### src/rtl/alu_arbiter.sv
// ---------------------------------------------------------------------------
// alu_arbiter
//   Shares one ALU (alu_ctrl decode + alu_core datapath) between two
//   requesters. One operation is in flight at a time: accept, execute for one
//   cycle, then hold the registered response until the consumer takes it.
//
// Ports (alu_arbiter)
//   clk            rising-edge clock
//   rst            synchronous active-high reset
//   reqN_valid     requester N presents an operation (N = 0, 1)
//   reqN_ready     requester N operation accepted this cycle (combinational)
//   reqN_a/b       operands of requester N
//   reqN_funct3/7  RISC-V R-type function fields of requester N
//   rsp_valid      response held on rsp_* outputs
//   rsp_ready      consumer accepts the response
//   rsp_id         requester that owns the response
//   rsp_result     registered ALU result
//   rsp_zero       registered result == 0
//   rsp_overflow   registered signed overflow (ADD/SUB only)
//   busy           high whenever the FSM is not in IDLE
// ---------------------------------------------------------------------------

// ---------------------------------------------------------------------------
// alu_ctrl
//   Maps the R-type function fields onto the core opcode {alt, funct3}.
//   alt is funct7[5]; combinations the core has no special meaning for are
//   passed straight through, so the core simply computes what the bits say.
// Ports
//   funct3, funct7  function fields
//   alu_op          {alt, funct3}
// ---------------------------------------------------------------------------
module alu_ctrl (
  input  logic [2:0] funct3,
  input  logic [6:0] funct7,
  output logic [3:0] alu_op
);

  // Only the alternate-encoding bit selects anything in the core.
  logic unused_funct7;

  assign alu_op        = {funct7[5], funct3};
  assign unused_funct7 = ^{funct7[6], funct7[4:0]};

endmodule

// ---------------------------------------------------------------------------
// alu_core
//   Combinational RV32I-style integer datapath.
//   funct3: 000 ADD/SUB, 001 SLL, 010 SLT, 011 SLTU, 100 XOR,
//           101 SRL/SRA, 110 OR, 111 AND; alt selects SUB and SRA.
// Ports
//   a, b       operands
//   alu_op     {alt, funct3} from alu_ctrl
//   result     operation result
//   zero       result == 0
//   overflow   signed overflow of ADD/SUB, 0 for every other operation
// ---------------------------------------------------------------------------
module alu_core #(
  parameter int WIDTH = 32
) (
  input  logic [WIDTH-1:0] a,
  input  logic [WIDTH-1:0] b,
  input  logic [3:0]       alu_op,
  output logic [WIDTH-1:0] result,
  output logic             zero,
  output logic             overflow
);

  localparam int SHW = $clog2(WIDTH);

  logic             alt;
  logic [2:0]       f3;
  logic [WIDTH-1:0] add_res;
  logic [WIDTH-1:0] sub_res;
  logic             add_ovf;
  logic             sub_ovf;
  logic             lt_s;
  logic             lt_u;
  logic [SHW-1:0]   shamt;

  assign alt     = alu_op[3];
  assign f3      = alu_op[2:0];
  assign add_res = a + b;
  assign sub_res = a - b;
  assign shamt   = b[SHW-1:0];
  assign lt_s    = $signed(a) < $signed(b);
  assign lt_u    = a < b;

  // Signed overflow: operands agree in sign (ADD) or differ (SUB) and the
  // result sign differs from a.
  assign add_ovf = (a[WIDTH-1] == b[WIDTH-1]) && (add_res[WIDTH-1] != a[WIDTH-1]);
  assign sub_ovf = (a[WIDTH-1] != b[WIDTH-1]) && (sub_res[WIDTH-1] != a[WIDTH-1]);

  always_comb begin
    result   = '0;
    overflow = 1'b0;
    case (f3)
      3'b000: begin
        result   = alt ? sub_res : add_res;
        overflow = alt ? sub_ovf : add_ovf;
      end
      3'b001:  result = a << shamt;
      3'b010:  result = {{(WIDTH-1){1'b0}}, lt_s};
      3'b011:  result = {{(WIDTH-1){1'b0}}, lt_u};
      3'b100:  result = a ^ b;
      3'b101:  result = alt ? WIDTH'($signed(a) >>> shamt) : (a >> shamt);
      3'b110:  result = a | b;
      default: result = a & b;
    endcase
  end

  assign zero = (result == '0);

endmodule

// ---------------------------------------------------------------------------
// alu_arbiter top
//
//   state | meaning
//   ------+-------------------------------------------------------------
//   IDLE  | waiting; grants one valid requester and captures its operands
//   EXEC  | ALU runs on captured operands; result latched into rsp_*
//   RESP  | rsp_valid high, rsp_* frozen until rsp_ready
// ---------------------------------------------------------------------------
module alu_arbiter #(
  parameter int WIDTH     = 32,
  parameter int PRIO_MODE = 0
) (
  input  logic             clk,
  input  logic             rst,
  input  logic             req0_valid,
  output logic             req0_ready,
  input  logic [WIDTH-1:0] req0_a,
  input  logic [WIDTH-1:0] req0_b,
  input  logic [2:0]       req0_funct3,
  input  logic [6:0]       req0_funct7,
  input  logic             req1_valid,
  output logic             req1_ready,
  input  logic [WIDTH-1:0] req1_a,
  input  logic [WIDTH-1:0] req1_b,
  input  logic [2:0]       req1_funct3,
  input  logic [6:0]       req1_funct7,
  output logic             rsp_valid,
  input  logic             rsp_ready,
  output logic             rsp_id,
  output logic [WIDTH-1:0] rsp_result,
  output logic             rsp_zero,
  output logic             rsp_overflow,
  output logic             busy
);

  localparam logic [1:0] IDLE = 2'd0;
  localparam logic [1:0] EXEC = 2'd1;
  localparam logic [1:0] RESP = 2'd2;

  logic [1:0]       state;
  logic             last_grant;
  logic [WIDTH-1:0] op_a;
  logic [WIDTH-1:0] op_b;
  logic [2:0]       op_funct3;
  logic [6:0]       op_funct7;
  logic             op_id;

  logic             any_valid;
  logic             gnt_id;
  logic             accept;

  logic [3:0]       alu_op;
  logic [WIDTH-1:0] alu_result;
  logic             alu_zero;
  logic             alu_overflow;

  // ---- arbitration --------------------------------------------------------
  assign any_valid = req0_valid | req1_valid;

  always_comb begin
    gnt_id = 1'b0;
    if (PRIO_MODE == 1) begin
      gnt_id = ~req0_valid;
    end else if (req0_valid && req1_valid) begin
      gnt_id = ~last_grant;
    end else begin
      gnt_id = req1_valid;
    end
  end

  // rst gates accept so no requester believes it was taken during reset.
  assign accept     = (state == IDLE) && any_valid && !rst;
  assign req0_ready = accept && !gnt_id;
  assign req1_ready = accept &&  gnt_id;
  assign busy       = (state != IDLE);

  // ---- shared ALU, fed only from the captured operands --------------------
  alu_ctrl u_alu_ctrl (
    .funct3 (op_funct3),
    .funct7 (op_funct7),
    .alu_op (alu_op)
  );

  alu_core #(
    .WIDTH (WIDTH)
  ) u_alu_core (
    .a        (op_a),
    .b        (op_b),
    .alu_op   (alu_op),
    .result   (alu_result),
    .zero     (alu_zero),
    .overflow (alu_overflow)
  );

  // ---- FSM and datapath registers -----------------------------------------
  always_ff @(posedge clk) begin
    if (rst) begin
      state        <= IDLE;
      last_grant   <= 1'b1;
      op_a         <= '0;
      op_b         <= '0;
      op_funct3    <= '0;
      op_funct7    <= '0;
      op_id        <= 1'b0;
      rsp_valid    <= 1'b0;
      rsp_id       <= 1'b0;
      rsp_result   <= '0;
      rsp_zero     <= 1'b0;
      rsp_overflow <= 1'b0;
    end else begin
      case (state)
        IDLE: begin
          if (accept) begin
            op_a       <= gnt_id ? req1_a      : req0_a;
            op_b       <= gnt_id ? req1_b      : req0_b;
            op_funct3  <= gnt_id ? req1_funct3 : req0_funct3;
            op_funct7  <= gnt_id ? req1_funct7 : req0_funct7;
            op_id      <= gnt_id;
            last_grant <= gnt_id;
            state      <= EXEC;
          end
        end
        EXEC: begin
          rsp_result   <= alu_result;
          rsp_zero     <= alu_zero;
          rsp_overflow <= alu_overflow;
          rsp_id       <= op_id;
          rsp_valid    <= 1'b1;
          state        <= RESP;
        end
        RESP: begin
          if (rsp_ready) begin
            rsp_valid <= 1'b0;
            state     <= IDLE;
          end
        end
        default: begin
          rsp_valid <= 1'b0;
          state     <= IDLE;
        end
      endcase
    end
  end

endmodule

### config.mk
export PLATFORM = ihp-sg13g2
export DESIGN_NAME = alu_arbiter
export DESIGN_NICKNAME = d
export VERILOG_FILES = /design/src/rtl/alu_arbiter.sv
export SDC_FILE = /design/constraint.sdc
export NUM_CORES = 1
export LEC_CHECK = 0
export BUFFER_PORTS_ARGS = -buffer_cell sg13g2_buf_2
export CAP_MARGIN = 10
export CORE_ASPECT_RATIO = 1.4
export CORE_MARGIN = 18
export CORE_UTILIZATION = 45
export CTS_CLUSTER_DIAMETER = 200
export CTS_CLUSTER_SIZE = 5
export DETAILED_ROUTE_END_ITERATION = 8
export GPL_ROUTABILITY_DRIVEN = 0
export GPL_TIMING_DRIVEN = 1
export PLACE_DENSITY_LB_ADDON = 0.12
export SYNTH_ARGS = -nofsm -noshare
export SYNTH_HDL_FRONTEND = slang
export SYNTH_HIERARCHICAL = 1
export SYNTH_SLANG_ARGS = --single-unit
### constraint.sdc
create_clock -name clk -period 2.65 [get_ports clk]
set_clock_uncertainty 0.05 [all_clocks]
set_input_delay 0.265 -clock clk [delete_from_list [all_inputs] [get_ports clk]]
set_output_delay 0.265 -clock clk [all_outputs]
set_load 0.02 [all_outputs]
### ihp-sg13g2_excerpts/config.mk
# Excerpt of ihp-sg13g2/config.mk
# The design's config.mk overrides what is set with ?=.
export DONT_USE_CELLS += \
sg13g2_lgcp_1 \
sg13g2_sighold \
sg13g2_slgcp_1 \
sg13g2_dfrbp_2
export IO_PLACER_V ?= Metal2
export IO_PLACER_H ?= Metal3
export MIN_ROUTING_LAYER    ?= Metal2
export MAX_ROUTING_LAYER    ?= Metal5
### ihp-sg13g2_excerpts/tech.lef
# Excerpt of ihp-sg13g2/lef/sg13g2_tech.lef
LAYER Metal1
  TYPE ROUTING ;
  DIRECTION HORIZONTAL ;
  PITCH 0.42 ;
  WIDTH 0.16 ;
END Metal1
LAYER Metal2
  TYPE ROUTING ;
  DIRECTION VERTICAL ;
  PITCH 0.48 ;
  WIDTH 0.20 ;
END Metal2
LAYER Metal3
  TYPE ROUTING ;
  DIRECTION HORIZONTAL ;
  PITCH 0.42 ;
  WIDTH 0.20 ;
END Metal3
LAYER Metal4
  TYPE ROUTING ;
  DIRECTION VERTICAL ;
  PITCH 0.48 ;
  WIDTH 0.20 ;
END Metal4
LAYER Metal5
  TYPE ROUTING ;
  DIRECTION HORIZONTAL ;
  PITCH 0.42 ;
  WIDTH 0.20 ;
END Metal5
# Excerpt of ihp-sg13g2/lef/sg13g2_stdcell.lef
SITE CoreSite
  CLASS CORE ;
  SIZE 0.48 BY 3.78 ;
END CoreSite
### ihp-sg13g2_excerpts/setRC.tcl
# Excerpt of ihp-sg13g2/setRC.tcl
# Resistance in kohm and capacitance in pF, per um of wire. Final timing uses extracted values instead.
set_layer_rc -layer Metal2 -resistance 2.53519E-03 -capacitance 1.69121E-04
set_layer_rc -layer Metal3 -resistance 1.54329E-03 -capacitance 1.82832E-04
set_layer_rc -layer Metal4 -resistance 6.31424E-04 -capacitance 1.66454E-04
set_layer_rc -layer Metal5 -resistance 6.84051E-04 -capacitance 8.57431E-05
set_wire_rc -signal -resistance 2.07259E-03 -capacitance 1.73072E-04
set_wire_rc -clock -resistance 2.48603E-03 -capacitance 1.44812E-04
### ihp-sg13g2_excerpts/cells.lib
/* Excerpt of the cell library that the flow read, with its values unchanged. Cells: for some kinds
   of gate, the type with the most instances after synthesis (run 1). Some cells of the worst setup
   path after synthesis (run 1) are included. Delay tables are given for some arcs of that path. The
   other tables are samples, cut to their first index points. Other cells, attributes and tables are
   omitted. */
/* ihp-sg13g2/lib/sg13g2_stdcell_typ_1p20V_25C.lib */
library (sg13g2_stdcell_typ_1p20V_25C) {
  delay_model : table_lookup;
  capacitive_load_unit (1,pf);
  leakage_power_unit : "1pW";
  time_unit : "1ns";
  voltage_unit : "1V";
  nom_temperature : 25;
  nom_voltage : 1.2;
  operating_conditions (sg13g2_stdcell_typ_1p20V_25C) {
    process : 1;
    temperature : 25;
    voltage : 1.2;
  }
  power_lut_template (POWER_7x7ds1) {
    variable_1 : input_transition_time;
    variable_2 : total_output_net_capacitance;
  }
  lu_table_template (TIMING_DELAY_7x7ds1) {
    variable_1 : input_net_transition;
    variable_2 : total_output_net_capacitance;
  }
  cell (sg13g2_a221oi_1) {
    area : 14.5152;
    cell_leakage_power : 157.856;
    pin (Y) {
      direction : "output";
      function : "!((A1*A2)+(B1*B2)+C1)";
      internal_power () {
        related_pin : "C1";
        rise_power (POWER_7x7ds1) {
          index_1 ("0.0186, 0.0966, 0.174");
          index_2 ("0.001, 0.0234");
          values ( \
            "0.00379407, 0.00411218", \
            "0.0036482, 0.00386888", \
            "0.00378523, 0.00387392" \
          );
        }
      }
    }
    pin (A1) {
      direction : "input";
      capacitance : 0.00296655;
      rise_capacitance : 0.00294125;
      fall_capacitance : 0.00299185;
    }
    pin (A2) {
      direction : "input";
      capacitance : 0.00300247;
      rise_capacitance : 0.00305076;
      fall_capacitance : 0.00295419;
    }
    pin (B1) {
      direction : "input";
      capacitance : 0.00292453;
      rise_capacitance : 0.00291621;
      fall_capacitance : 0.00293285;
    }
    pin (B2) {
      direction : "input";
      capacitance : 0.00302059;
      rise_capacitance : 0.00308525;
      fall_capacitance : 0.00295594;
    }
    pin (C1) {
      direction : "input";
      capacitance : 0.0028559;
      rise_capacitance : 0.00293337;
      fall_capacitance : 0.00277843;
    }
  }
  cell (sg13g2_buf_1) {
    area : 7.2576;
    cell_leakage_power : 110.317;
    pin (X) {
      direction : "output";
      function : "A";
    }
    pin (A) {
      direction : "input";
      capacitance : 0.00226339;
      rise_capacitance : 0.00229273;
      fall_capacitance : 0.00223405;
    }
  }
  cell (sg13g2_buf_4) {
    area : 14.5152;
    pin (X) {
      direction : "output";
      function : "A";
      timing () {
        related_pin : "A";
        timing_sense : positive_unate;
        timing_type : combinational;
        cell_rise (TIMING_DELAY_7x7ds1) {
          index_1 ("0.0186, 0.0966, 0.174, 0.3294, 0.6408, 1.263, 2.5074");
          index_2 ("0.001, 0.0936, 0.156, 0.2592, 0.432, 0.72, 1.2");
          values ( \
            "0.0708627, 0.146472, 0.190494, 0.262318, 0.382614, 0.582578, 0.915767", \
            "0.112562, 0.189354, 0.233147, 0.305124, 0.425221, 0.625319, 0.958699", \
            "0.142069, 0.221334, 0.264958, 0.336668, 0.456993, 0.657009, 0.989728", \
            "0.186016, 0.270647, 0.313167, 0.384914, 0.504516, 0.704125, 1.03711", \
            "0.250398, 0.343617, 0.387176, 0.458528, 0.576566, 0.774763, 1.10751", \
            "0.343592, 0.452729, 0.497676, 0.567669, 0.685707, 0.882699, 1.21466", \
            "0.476174, 0.609273, 0.659483, 0.731131, 0.84833, 1.04444, 1.3752" \
          );
        }
      }
    }
    pin (A) {
      direction : "input";
      capacitance : 0.00370215;
      rise_capacitance : 0.0038592;
      fall_capacitance : 0.00354511;
    }
  }
  cell (sg13g2_dfrbpq_1) {
    area : 48.9888;
    pin (Q) {
      direction : "output";
      function : "IQ";
      timing () {
        related_pin : "CLK";
        timing_sense : non_unate;
        timing_type : rising_edge;
        cell_rise (TIMING_DELAY_7x7ds1) {
          index_1 ("0.0186, 0.0966, 0.174, 0.3294, 0.6408, 1.263, 2.5074");
          index_2 ("0.001, 0.0234, 0.039, 0.0648, 0.108, 0.18, 0.3");
          values ( \
            "0.156312, 0.221556, 0.264872, 0.336742, 0.456284, 0.655461, 0.98727", \
            "0.193883, 0.259702, 0.303134, 0.374646, 0.494267, 0.693571, 1.02603", \
            "0.219552, 0.28525, 0.328671, 0.400172, 0.519756, 0.718981, 1.05283", \
            "0.258003, 0.323679, 0.367198, 0.438686, 0.558207, 0.75734, 1.0894", \
            "0.313349, 0.378983, 0.422406, 0.494019, 0.613563, 0.812697, 1.14462", \
            "0.389671, 0.455303, 0.498808, 0.570266, 0.689911, 0.889149, 1.22102", \
            "0.492522, 0.55849, 0.601935, 0.673454, 0.793027, 0.992345, 1.32417" \
          );
        }
      }
    }
    pin (CLK) {
      direction : "input";
      capacitance : 0.00276968;
      rise_capacitance : 0.00296935;
      fall_capacitance : 0.00253673;
    }
    pin (D) {
      direction : "input";
      capacitance : 0.00141962;
      rise_capacitance : 0.00140953;
      fall_capacitance : 0.00142972;
    }
    pin (RESET_B) {
      direction : "input";
      capacitance : 0.00508666;
      rise_capacitance : 0.00509659;
      fall_capacitance : 0.00507838;
    }
    ff (IQ,IQN) {
      clear : "RESET_B'";
      clocked_on : "CLK";
      next_state : "D";
    }
  }
  cell (sg13g2_nand2_1) {
    area : 7.2576;
    cell_leakage_power : 81.2456;
    pin (Y) {
      direction : "output";
      function : "!(A*B)";
    }
    pin (A) {
      direction : "input";
      capacitance : 0.00288593;
      rise_capacitance : 0.00292764;
      fall_capacitance : 0.00284422;
    }
    pin (B) {
      direction : "input";
      capacitance : 0.00297812;
      rise_capacitance : 0.00309603;
      fall_capacitance : 0.0028602;
    }
  }
  cell (sg13g2_nand4_1) {
    area : 10.8864;
    pin (Y) {
      direction : "output";
      function : "!(A*B*C*D)";
      timing () {
        related_pin : "D";
        timing_sense : negative_unate;
        timing_type : combinational;
        cell_fall (TIMING_DELAY_7x7ds1) {
          index_1 ("0.0186, 0.0966, 0.174, 0.3294, 0.6408, 1.263, 2.5074");
          index_2 ("0.001, 0.0234, 0.039, 0.0648, 0.108, 0.18, 0.3");
          values ( \
            "0.0829563, 0.26089, 0.383439, 0.585524, 0.924268, 1.4886, 2.429", \
            "0.108794, 0.289985, 0.412895, 0.615797, 0.954387, 1.51909, 2.45905", \
            "0.1265, 0.313436, 0.436884, 0.639755, 0.978807, 1.54337, 2.48389", \
            "0.15249, 0.354015, 0.480567, 0.684932, 1.02435, 1.58912, 2.53059", \
            "0.187634, 0.422377, 0.557601, 0.77073, 1.11463, 1.68012, 2.62139", \
            "0.228723, 0.531543, 0.685669, 0.918641, 1.28188, 1.86062, 2.80524", \
            "0.284925, 0.693449, 0.885356, 1.15815, 1.56272, 2.18255, 3.1595" \
          );
        }
      }
    }
    pin (A) {
      direction : "input";
      capacitance : 0.00287103;
      rise_capacitance : 0.00290247;
      fall_capacitance : 0.00283958;
    }
    pin (B) {
      direction : "input";
      capacitance : 0.00301034;
      rise_capacitance : 0.00310698;
      fall_capacitance : 0.00291369;
    }
    pin (C) {
      direction : "input";
      capacitance : 0.00302907;
      rise_capacitance : 0.00313842;
      fall_capacitance : 0.00291972;
    }
    pin (D) {
      direction : "input";
      capacitance : 0.00299934;
      rise_capacitance : 0.00312127;
      fall_capacitance : 0.00287742;
    }
  }
  cell (sg13g2_nor2_1) {
    area : 7.2576;
    cell_leakage_power : 82.9235;
    pin (Y) {
      direction : "output";
      function : "!(A+B)";
    }
    pin (A) {
      direction : "input";
      capacitance : 0.00304068;
      rise_capacitance : 0.00301218;
      fall_capacitance : 0.00306918;
    }
    pin (B) {
      direction : "input";
      capacitance : 0.00291906;
      rise_capacitance : 0.00299277;
      fall_capacitance : 0.00284534;
    }
  }
  cell (sg13g2_o21ai_1) {
    area : 9.072;
    cell_leakage_power : 126.64;
    pin (Y) {
      direction : "output";
      function : "!((A1+A2)*B1)";
    }
    pin (A1) {
      direction : "input";
      capacitance : 0.00337155;
      rise_capacitance : 0.00346418;
      fall_capacitance : 0.00327892;
    }
    pin (A2) {
      direction : "input";
      capacitance : 0.0033406;
      rise_capacitance : 0.00352754;
      fall_capacitance : 0.00315366;
    }
    pin (B1) {
      direction : "input";
      capacitance : 0.00320963;
      rise_capacitance : 0.00329962;
      fall_capacitance : 0.00311964;
    }
  }
}
# Cells and area after synthesis (run 1), for the excerpt's cell types

Instances and area:

| cell                          | number | area of all instances (um2) |
|---|---|---|
| o21ai_1                       | 267    | 2422.2 |
| nand2_1                       | 263    | 1908.7 |
| a221oi_1                      | 201    | 2917.6 |
| buf_1                         | 197    | 1429.7 |
| nor2_1                        | 146    | 1059.6 |
| dfrbpq_1                      | 114    | 5584.7 |
| buf_4                         | 28     | 406.4 |
| nand4_1                       | 25     | 272.2 |
| types not in the excerpt (32) | 1079   | 12359.2 |
| total                         | 2320   | 28360.4 |

# Worst setup path after synthesis (run 1), arc by arc

No wires, ideal clock.

Path kind: flip-flop to flip-flop
Launch clock arrival: 0.0000 ns

Arcs:

| cell     | pins     | transitions  | slew at the input (ns) | fanout | output load (pF) | cell delay (ns) |
|---|---|---|---|---|---|---|
| dfrbpq_1 | CLK to Q | rise to rise | 0.0000                 | 2      | 0.0203           | 0.2033 |
| buf_16   | A to X   | rise to rise | 0.0911                 | 8      | 0.0244           | 0.0956 |
| buf_2    | A to X   | rise to rise | 0.0235                 | 10     | 0.0508           | 0.1343 |
| buf_2    | A to X   | rise to rise | 0.1123                 | 10     | 0.0571           | 0.1844 |
| buf_4    | A to X   | rise to rise | 0.1254                 | 10     | 0.0379           | 0.1545 |
| buf_2    | A to X   | rise to rise | 0.0577                 | 10     | 0.0611           | 0.1656 |
| buf_1    | A to X   | rise to rise | 0.1332                 | 10     | 0.0753           | 0.3042 |
| mux4_1   | S0 to X  | rise to fall | 0.3134                 | 2      | 0.0053           | 0.3086 |
| mux2_1   | A1 to X  | fall to fall | 0.0509                 | 2      | 0.0056           | 0.1256 |
| mux2_1   | A0 to X  | fall to fall | 0.0432                 | 1      | 0.0030           | 0.1137 |
| a221oi_1 | A2 to Y  | fall to rise | 0.0362                 | 1      | 0.0025           | 0.1392 |
| and2_1   | A to X   | rise to rise | 0.1055                 | 2      | 0.0060           | 0.1166 |
| nand3_1  | B to Y   | rise to fall | 0.0407                 | 1      | 0.0058           | 0.0904 |
| nor4_2   | A to Y   | fall to rise | 0.0920                 | 1      | 0.0031           | 0.1479 |
| nand4_1  | D to Y   | rise to fall | 0.0920                 | 1      | 0.0057           | 0.1455 |
| nor4_2   | B to Y   | fall to rise | 0.1198                 | 1      | 0.0029           | 0.1484 |
| nand2_1  | A to Y   | rise to fall | 0.0976                 | 1      | 0.0030           | 0.0634 |
| a21oi_1  | A1 to Y  | fall to rise | 0.0447                 | 1      | 0.0014           | 0.0580 |

Arrival: 2.6992 ns
Required time: 2.4739 ns
Setup slack: -0.2254 ns

==> results by group, run 1 <==
Run status
  • Status: complete, but fails checks
  • Violated checks: fanout limit, setup timing

Setup path
  • CP max-delay cell: nand4_1
  • Crit path DAT: 3.04 ns
  • Crit path capture type: flip-flop
  • Delay-heaviest family, CP: simple AND/OR/NAND/NOR gates
  • Buf+Inv Stages, Crit Path: 6
  • Startpoint class of the critical path: flip-flop
  • CP Data Required Time: 2.70 ns
  • Critical path type: flip-flop to flip-flop
  • Cell Chain, Critical Path: buf_8 -> buf_8 -> buf_1 -> nor2b_1 -> mux4_1 -> buf_8 -> a221oi_1 -> nand4_1 -> a221oi_1 -> buf_2 -> nand4_1 -> buf_2 -> or4_1 -> nor4_2 -> nand4_1 -> nor4_2 -> nand2_1 -> a21oi_1
  • CP max stage delay: 0.31 ns
  • Crit Path Max Fanout: 8

Detailed routing
  • Drt pass-1 iters: 7
  • DR WL/cell: 29.5 microns
  • WL final: 92.3 mm
  • Vias per cell: 6.56
  • Final ANT Viol Nets: 0
  • DR vias: 20,600
  • DR iter-0 viols: 2,031
  • DRC: 0

Floorplanning
  • Row cnt: 77
  • Die Ht: 330 microns
  • Full die area: 0.0811 sq mm
  • Die Wd: 246 microns
  • Starting density of the core: 45.6%
  • Tapcells: 0
  • I/O pin cnt: 192
  • Core Box Area: 0.0609 sq mm

Synth
  • Cells after Synth: 2,284
  • Synth warn: 5
  • Cell Area, Synth: 0.0278 sq mm
  • Syn Area/Cell: 12.2 sq um

Placement
  • Dpl hpwl: 79.5 mm
  • DP Area: 0.0336 sq mm
  • # port buffers: 179

Layout
  • FILL cells: 3,694
  • Sequential cell area: 0.00530 sq mm
  • Commonest non-fill, non-tap cell in the layout: buf_1
  • Fin area: 0.0352 sq mm
  • Diodes inserted: 0
  • NumNets Final: 3,274
  • Area of the multi-input gates: 0.0189 sq mm
  • Area growth from synthesis to layout: 26.8%
  • Most frequent cells in the layout: 728 x buf_1, 277 x buf_2, 261 x o21ai_1, 257 x nand2_1, 189 x a221oi_1
  • Share of cells above drive strength 1: 12.3%
  • Final core occ: 57.8%

Pwr
  • Combinational share of power: 52.7%
  • Sw power: 3.23 mW
  • Clock group share of total power: 17.5%
  • Internal: 5.37 mW
  • Switching Share: 37.5%
  • LEAKAGE: 1750 nW
  • Sequential share of power: 29.8%
  • PD cells: 244 mW/mm^2
  • Maximum VDD drop: 16.0 mV

STA
  • Worst slew pin tran: 0.409 ns
  • Fin. Hold Viols: 0
  • Final worst slack: -0.340 ns
  • RSZ-0062 raised after global routing: yes
  • Fin crit share: 113%
  • Highest Clock Rate: 334 MHz
  • Min Hold Slack: 0.174 ns
  • Max-slew violation count: 0
  • Setup Viol. Count Final: 6
  • Relative slew slack: 83.7%
  • Final period demand of the worst path: 2.99 ns
  • Max-fanout violation count: 1

Global route
  • First-pass GRT wire length: 137 mm
  • GRT Overall Usage: 14.8%
  • Total gr overflow: 0
  • Pin count of the biggest net entering global routing: 17
  • Initial antenna violation count: 0
  • Vias in the first global route: 19,800

Clock network
  • CTS clk-pin slew, worst paths: 0.03 ns
  • Max clock buf depth: 2
  • CTS Root Cell: buf_16
  • # H-tree levels: 4
  • Clock sinks: 108
  • TritonCTS clock tree: done
  • CTS Hold Bufs: 0
  • TritonCTS Buffers: 17
  • Worst skew pair latency: 0.23 ns

Hold path
  • Class of the worst hold path: input port to flip-flop

Flow run
  • Max_cap viols: 0
[worst min-delay path, stage by stage]
cell,delay (ns)
buf_2,0.06
o21ai_1,0.04
a221oi_1,0.05
[flip-flops by register name, summed over array words and instances, names as in the netlist]
signal / cells
op_id: 1
op_funct3: 3
op_a: 32
last_grant: 1
op_funct7: 1
rsp_valid: 1
rsp_id: 1
rsp_overflow: 1
rsp_result: 32
state: 2
rsp_zero: 1
op_b: 32
[repair_timing]
item	CTS	global route
setup endpoints to repair	10	12
setup buffers	37	13
resized for setup	57	29
pin swaps	39	41
hold endpoints to repair	0	0
[layer usage]
| metal | up-vias | wire length (microns) | track usage, % | share of wire, % |
|---|---|---|---|---|
| Metal1 | 9792 | - | - | - |
| Metal4 | 31 | 12500 | 3.57 | 14 |
| Metal3 | 1338 | 39400 | 22.2 | 43 |
| Metal5 | - | 137 | 0 | 0.15 |
| Metal2 | 9396 | 40300 | 35.2 | 44 |
[final timing paths]
| kind | slack (ns) | endpoint | depth (start not counted) | startpoint |
|---|---|---|---|---|
| worst max register to register | -0.34 | rsp_zero | 18 | op_b[0] |
| worst min-delay path | 0.17 | op_funct3[1] | 3 | req0_funct3[1] |
| worst max-delay path | -0.34 | rsp_zero | 18 | op_b[0] |
| worst min register to register | 0.24 | rsp_result[9] | 2 | rsp_result[9] |
[power groups by stage]
stage / Combinational, mW / Sequential (mW) / Clock (mW)
floorplan: 2.65 / 2.52 / 0
global placement: 4.20 / 2.57 / 0
detailed placement: 4.24 / 2.57 / 0
CTS: 4.37 / 2.56 / 1.54
global route: 4.87 / 2.58 / 1.61
finish: 4.54 / 2.56 / 1.51
[final cells by class]
class,count,area share [%]
clock buffer,28,2.42
tie,108,2.23
clock inverter,4,0.0619
multi-input combinational,1710,53.8
inverter,141,2.22
timing repair buffer,1035,24.2
sequential,108,15.1
[per-stage QoR]
stage          instances  setup TNS [ns]  worst slack [ns]  power (mW)
2_1_floorplan       2391               0           0.00288        5.18
3_3_place_gp        3058           -2.35            -0.527        6.77
3_5_place_dp        3058           -3.83            -0.673        6.82
4_1_cts             3124          -0.795            -0.323        8.47
5_1_grt             3134           -3.00            -0.556        9.05
6_report            3134           -1.13            -0.340        8.60
(Power assumes the default switching activity.)
==> run 2, diff against run 1 <==
Settings changed: PLACE_DENSITY from default to 0.67, PLACE_DENSITY_LB_ADDON 0.12 to default.
==> run 2 against run 1 <==
- wire length is 0.90% lower
- sequential cell count stayed put
- register-to-register slack worse by 0.19 ns
- total power shrank 1.1%
- the run still ends with fanout limit, setup timing unresolved
==> results by group, run 2 (synthesis gave the netlist of run 1 again) <==
Pwr
  • Clock group share of total power: 17.9% (+0.4 points)
  • Tot Pwr: 8.51 mW (-1.1%)
  • Internal: 5.29 mW (-1.5%)
  • Switching Share: 37.8% (+0.27 points)
  • Sw power: 3.22 mW (-0.40%)
  • PD cells: 245 mW/mm^2 (+0.12%)
  • Combinational share of power: 52.0% (-0.7 points)
  • Sequential share of power: 30.1% (+0.3 points)
  • Maximum VDD drop: 7.78 mV (-51%)
  • LEAKAGE: 1790 nW (+2.3%)

Setup path
  • Crit Path Max Fanout: 8 (unchanged)
  • FF-to-FF setup slack: -0.53 ns (-0.19 ns)
  • CP max stage delay: 0.30 ns (about the same)
  • Worst path most repeated cell: buf_1
  • Crit path capture type: flip-flop
  • Crit path DAT: 3.23 ns (+0.19 ns)
  • CP max-delay cell: nand4_1
  • Worst r2r path cells: 21 (+3)
  • Reg-to-Reg Start: op_b[4]
  • Delay-heaviest family, CP: simple AND/OR/NAND/NOR gates
  • Startpoint class of the critical path: flip-flop
  • Reg-to-Reg End: rsp_zero
  • Cell Chain, Critical Path: buf_1 -> buf_2 -> buf_1 -> buf_2 -> buf_1 -> nor3_2 -> buf_1 -> a22oi_1 -> or2_1 -> nand4_1 -> a221oi_1 -> o21ai_1 -> nor2_1 -> nand4_1 -> buf_2 -> or4_1 -> nor4_2 -> nand4_1 -> nor4_2 -> nand2_1 -> a21oi_1
  • Buf+Inv Stages, Crit Path: 7 (+1)
  • CP Data Required Time: 2.70 ns (about the same)
  • Critical path type: flip-flop to flip-flop

Floorplanning
  • Die Wd: 246 microns (unchanged)
  • Row cnt: 77 (unchanged)
  • Starting density of the core: 45.6% (unchanged)
  • Core Box Area: 0.0609 sq mm (unchanged)
  • Die Ht: 330 microns (unchanged)
  • Tapcells: 0 (unchanged)
  • I/O pin cnt: 192 (unchanged)
  • Full die area: 0.0811 sq mm (unchanged)

STA
  • Fin crit share: 120% (+7.0 points)
  • Max-fanout violation count: 1 (unchanged)
  • RSZ-0062 raised after global routing: yes
  • Highest Clock Rate: 315 MHz (-5.9%)
  • Final period demand of the worst path: 3.18 ns (+0.186 ns)
  • Relative slew slack: 72.7% (-11 points)
  • Fin. Hold Viols: 0 (unchanged)
  • Max-slew violation count: 0 (unchanged)
  • Worst slew pin tran: 0.685 ns (+0.276 ns)
  • Setup Viol. Count Final: 8 (+2)
  • Final worst slack: -0.526 ns (-0.186 ns)

Detailed routing
  • Drt pass-1 iters: 5 (-2)
  • Metal4 routed WL: 14.5 mm (+16%)
  • DR WL/cell: 29.5 microns (+0.31%)
  • WL final: 91.5 mm (-0.90%)
  • Routed wl Metal3: 38.3 mm (-2.8%)
  • DR vias: 20,800 (+1.1%)
  • DR iter-0 viols: 2,269 (+12%)
  • Final ANT Viol Nets: 0 (unchanged)
  • Vias per cell: 6.71 (+2.3%)
  • Metal2 Wirelength: 38.5 mm (-4.4%)
  • DRC: 0 (unchanged)

Clock network
  • CTS Root Cell: buf_16
  • Clock sinks: 108 (unchanged)
  • TritonCTS Buffers: 17 (unchanged)
  • # H-tree levels: 4 (unchanged)
  • TritonCTS clock tree: done
  • Max clock buf depth: 2 (unchanged)
  • CTS clk-pin slew, worst paths: 0.03 ns (about the same)
  • Worst skew pair latency: 0.23 ns (about the same)

Layout
  • NumNets Final: 3,236 (-1.2%)
  • Most frequent cells in the layout: 701 x buf_1, 278 x buf_2, 261 x o21ai_1, 258 x nand2_1, 189 x a221oi_1
  • Diodes inserted: 0 (unchanged)
  • Area growth from synthesis to layout: 25.3%
  • Commonest non-fill, non-tap cell in the layout: buf_1
  • Share of cells above drive strength 1: 12.0% (-0.37 points)
  • Post-Layout Cell Count: 3,096 (-1.2%)
  • Fin area: 0.0348 sq mm (-1.2%)
  • Largest regs: op_a x32, op_b x32, rsp_result x32

Placement
  • # port buffers: 179 (unchanged)
  • DP Area: 0.0333 sq mm (-0.70%)
  • Inst Count DP: 3,040 (-0.59%)
  • Dpl hpwl: 77.9 mm (-2.0%)

Global route
  • Vias in the first global route: 19,500 (-1.4%)
  • Metal3 global-route usage: 21.2% (-0.97 points)
  • Metal2 GRT Util: 34.6% (-0.58 points)
  • Initial antenna violation count: 0 (unchanged)
  • First-pass GRT wire length: 135 mm (-1.7%)
  • Total gr overflow: 0 (unchanged)
  • Top Usage Layer GRT: Metal2
  • GRT Overall Usage: 14.5% (-0.29 points)
  • Pin count of the biggest net entering global routing: 17 (unchanged)
  • Grt Metal4 use: 4.09% (+0.52 points)

Run status
  • Status: complete, but fails checks
  • Violated checks: fanout limit, setup timing

Hold path
  • Worst Hold End: op_id
  • Class of the worst hold path: input port to flip-flop
  • Hold path depth: 2 (-1)
  • HP Start: rst

Flow run
  • Max_cap viols: 0 (unchanged)
[run 2: area by class of cell]
cell class	count	area, sq um
timing repair buffer	997	8120
tie	108	784
clock inverter	4	21.8
multi-input combinational	1710	18900
inverter	141	778
clock buffer	28	851
sequential	108	5300
fill	3630	26100
[run 2: stage by stage]
step / TNS (ns) / hold WS [ns] / setup WS, ns / utilization [%]
3_3_place_gp: -1.96 / 0.236 / -0.620 / 54.7
3_5_place_dp: -2.99 / 0.241 / -0.691 / 54.7
5_1_grt: -3.66 / 0.124 / -0.678 / 57.1
6_report: -1.80 / 0.152 / -0.526 / 57.1
4_1_cts: -1.87 / 0.108 / -0.468 / 56.8
2_1_floorplan: 0 / 0.224 / 0.00288 / -
[run 2: per-layer routing]
layer,part of all wire [%],vias up
Metal1,-,9710
Metal2,42,9423
Metal3,42,1568
Metal4,16,77
Metal5,0.25,-
[run 2: how the worst max path moves through the flow]
stage                  from  endpoint  slack [ns]  cells after the start
CTS                 op_a[6]  rsp_zero       -0.47                     20
global placement    op_b[0]  rsp_zero       -0.62                     20
detailed placement  op_b[0]  rsp_zero       -0.69                     20
floorplan           op_b[0]  rsp_zero       0.003                     19
finish              op_b[4]  rsp_zero       -0.53                     21
global route        op_b[0]  rsp_zero       -0.68                     19
[run 2: timing repair]
action,in CTS,in global routing
cloned,0,0
pin swaps,32,27
endpoints found under the setup margin,10,15
hold buffers,0,0
resized for setup,58,32
setup buffers,29,7
[run 2: power groups by stage]
stage | Clock, mW | Combinational, mW | Sequential, mW
floorplan | 0 | 2.65 | 2.52
global placement | 0 | 4.10 | 2.57
detailed placement | 0 | 4.17 | 2.57
CTS | 1.55 | 4.25 | 2.56
global route | 1.61 | 4.73 | 2.58
finish | 1.52 | 4.42 | 2.56
==> run 3, diff against run 2 <==
Settings changed: CELL_PAD_IN_SITES_DETAIL_PLACEMENT from default to 0, CELL_PAD_IN_SITES_GLOBAL_PLACEMENT from default to 1, CORE_UTILIZATION 45 to 43, PLACE_DENSITY 0.67 to 0.81.
==> run 3 against run 2 <==
- the flow still finishes with violations (fanout limit, setup timing)
- total power is 1.0% higher
- sequential power about the same
- design area increased by 0.50%
- setup slack better by 0.10 ns
- worst hold slack improved by 0.015 ns
- maximum frequency increased by 3.4%
- clock power about the same
==> results by group, run 3 (synthesis gave the netlist of run 1 again) <==
Clock network
  • Max clock buf depth: 2 (unchanged)
  • CTS clk-pin slew, worst paths: 0.03 ns (about the same)
  • CTS Hold Bufs: 0 (unchanged)
  • Clock sinks: 108 (unchanged)
  • TritonCTS Buffers: 17 (unchanged)
  • # H-tree levels: 4 (unchanged)
  • TritonCTS clock tree: done
  • CTS Root Cell: buf_16
  • Worst skew pair latency: 0.23 ns (about the same)

Detailed routing
  • Drt pass-1 iters: 5 (unchanged)
  • Metal4 routed WL: 13.8 mm (-5.0%)
  • Metal2 Wirelength: 38.7 mm (+0.67%)
  • WL final: 92.0 mm (+0.61%)
  • Vias per cell: 6.64 (-1.1%)
  • DR vias: 20,600 (-0.90%)
  • Routed wl Metal3: 39.3 mm (+2.6%)
  • DR iter-0 viols: 2,130 (-6.1%)
  • Final ANT Viol Nets: 0 (unchanged)
  • DRC: 0 (unchanged)
  • DR WL/cell: 29.7 microns (+0.41%)

Setup path
  • CP Data Required Time: 2.70 ns (about the same)
  • Crit path capture type: flip-flop
  • FF-to-FF setup slack: -0.42 ns (+0.10 ns)
  • Startpoint class of the critical path: flip-flop
  • Crit path DAT: 3.12 ns (-0.11 ns)
  • Crit Path Max Fanout: 4 (-4)
  • Critical path type: flip-flop to flip-flop

Layout
  • Largest regs: op_a x32, op_b x32, rsp_result x32
  • Area growth from synthesis to layout: 25.9%
  • Final core occ: 54.6% (-2.4 points)
  • Share of cells above drive strength 1: 12.4% (+0.43 points)
  • Diodes inserted: 0 (unchanged)
  • Most frequent cells in the layout: 704 x buf_1, 268 x buf_2, 261 x o21ai_1, 255 x nand2_1, 189 x a221oi_1
  • NumNets Final: 3,242 (+0.19%)
  • Commonest non-fill, non-tap cell in the layout: buf_1

Global route
  • Vias in the first global route: 19,400 (-0.65%)
  • Initial antenna violation count: 0 (unchanged)
  • GRT Overall Usage: 14.0% (-0.49 points)
  • Total gr overflow: 0 (unchanged)
  • Pin count of the biggest net entering global routing: 17 (unchanged)
  • First-pass GRT wire length: 135 mm (about the same)

Placement
  • # port buffers: 179 (unchanged)
  • Dpl hpwl: 78.1 mm (+0.37%)

Pwr
  • Combinational share of power: 52.5% (+0.5 points)
  • Clock group share of total power: 17.6% (-0.3 points)
  • Internal: 5.35 mW (+1.2%)
  • Sequential share of power: 29.8% (-0.3 points)
  • Switching Share: 37.7% (-0.11 points)
  • PD cells: 246 mW/mm^2 (+0.50%)
  • LEAKAGE: 1970 nW (+10%)
  • Sw power: 3.24 mW (+0.70%)
  • Maximum VDD drop: 21.1 mV (+170%)

STA
  • Setup Viol. Count Final: 10 (+2)
  • Fin Setup TNS: -2.33 ns (-0.533 ns)
  • Worst slew pin tran: 0.450 ns (-0.234 ns)
  • Relative slew slack: 82.0% (+9.3 points)
  • Final period demand of the worst path: 3.07 ns (-0.104 ns)
  • Max-slew violation count: 0 (unchanged)
  • Highest Clock Rate: 326 MHz (+3.4%)
  • Max-fanout violation count: 1 (unchanged)
  • Fin. Hold Viols: 0 (unchanged)
  • Final worst slack: -0.422 ns (+0.104 ns)
  • RSZ-0062 raised after global routing: yes
  • Fin crit share: 116% (-3.9 points)

Floorplanning
  • Tapcells: 0 (unchanged)
  • Die Ht: 337 microns (+2.0%)
  • Starting density of the core: 43.4% (-2.1 points)
  • Row cnt: 79 (+2.6%)
  • Die Wd: 251 microns (+2.0%)
  • Full die area: 0.0844 sq mm (+4.1%)
  • Core Box Area: 0.0639 sq mm (+5.0%)
  • I/O pin cnt: 192 (unchanged)

Run status
  • Status: complete, but fails checks
  • Violated checks: fanout limit, setup timing

Flow run
  • Max_cap viols: 0 (unchanged)

Hold path
  • Class of the worst hold path: input port to flip-flop
==> run 3: changes by cell type in the layout (fill, tap and decap cells not counted), moves of 2 or more <==
cell / previous run / this run
buf_8: 12 / 22
mux2_1: 122 / 118
buf_1: 701 / 704
buf_2: 278 / 268
buf_4: 15 / 20
buf_16: 19 / 17
nand2_2: 7 / 10
mux2_2: 0 / 4
nand2_1: 258 / 255
==> run 3: through the flow <==
step	power [mW]	cell area, sq um	hold WS, ns	worst slack [ns]	std cells
2_1_floorplan	5.18	28500	0.224	0.00288	2391
3_3_place_gp	6.69	33200	0.239	-0.449	3015
3_5_place_dp	6.76	33200	0.241	-0.556	3015
4_1_cts	8.41	34600	0.106	-0.303	3083
5_1_grt	9.02	34900	0.116	-0.604	3102
6_report	8.59	34900	0.167	-0.422	3102
==> run 3: timing repair <==
item | in CTS | in global routing
setup buffers | 37 | 26
pin swaps | 39 | 43
resized for setup | 68 | 31
endpoints found under the setup margin | 11 | 14
==> run 3: power groups by stage <==
stage / sequential (mW) / clock [mW] / combinational [mW]
6_report: 2.56 / 1.52 / 4.51
5_1_grt: 2.58 / 1.60 / 4.83
4_1_cts: 2.56 / 1.54 / 4.30
3_5_place_dp: 2.58 / 0 / 4.18
3_3_place_gp: 2.57 / 0 / 4.12
2_1_floorplan: 2.52 / 0 / 2.65
==> run 3: per-layer routing <==
metal	share of wire [%]	GRT usage (%)	up-vias
Metal5	0.27	0	-
Metal4	15	3.51	63
Metal3	43	21.4	1453
Metal2	42	32.4	9332
Metal1	-	-	9742
==> run 3: layout make-up <==
type	count	area [sq um]
repair buffers	1003	8270
clock buffers	28	851
tie cells	108	784
fillers	3818	29000
flip-flops and latches	108	5300
multi-input cells	1710	18900
clock inverters	4	21.8
inverters	141	780
==> run 3: critical path: stages (launching register included) <==
cell and delay (ns):
dfrbpq_2 0.20, buf_8 0.08, a221oi_1 0.22, nor4_2 0.10
a221oi_1 0.19, o21ai_1 0.21, buf_8 0.14, buf_8 0.07
a221oi_1 0.20, o21ai_1 0.18, buf_2 0.13, buf_4 0.08
o21ai_1 0.10, nand4_1 0.23, o21ai_1 0.09, nand2_1 0.07
nor3_2 0.11, mux2_1 0.21, nor4_2 0.15, nand2_1 0.07
a21oi_1 0.07
==> run 3: worst paths after layout <==
path,startpoint,endpoint,depth (start not counted)
worst max-delay path,op_b[2],rsp_zero,20
worst min-delay path,rst,op_id,2
worst max register to register,op_b[2],rsp_zero,20
worst min register to register,rsp_result[19],rsp_result[19],2
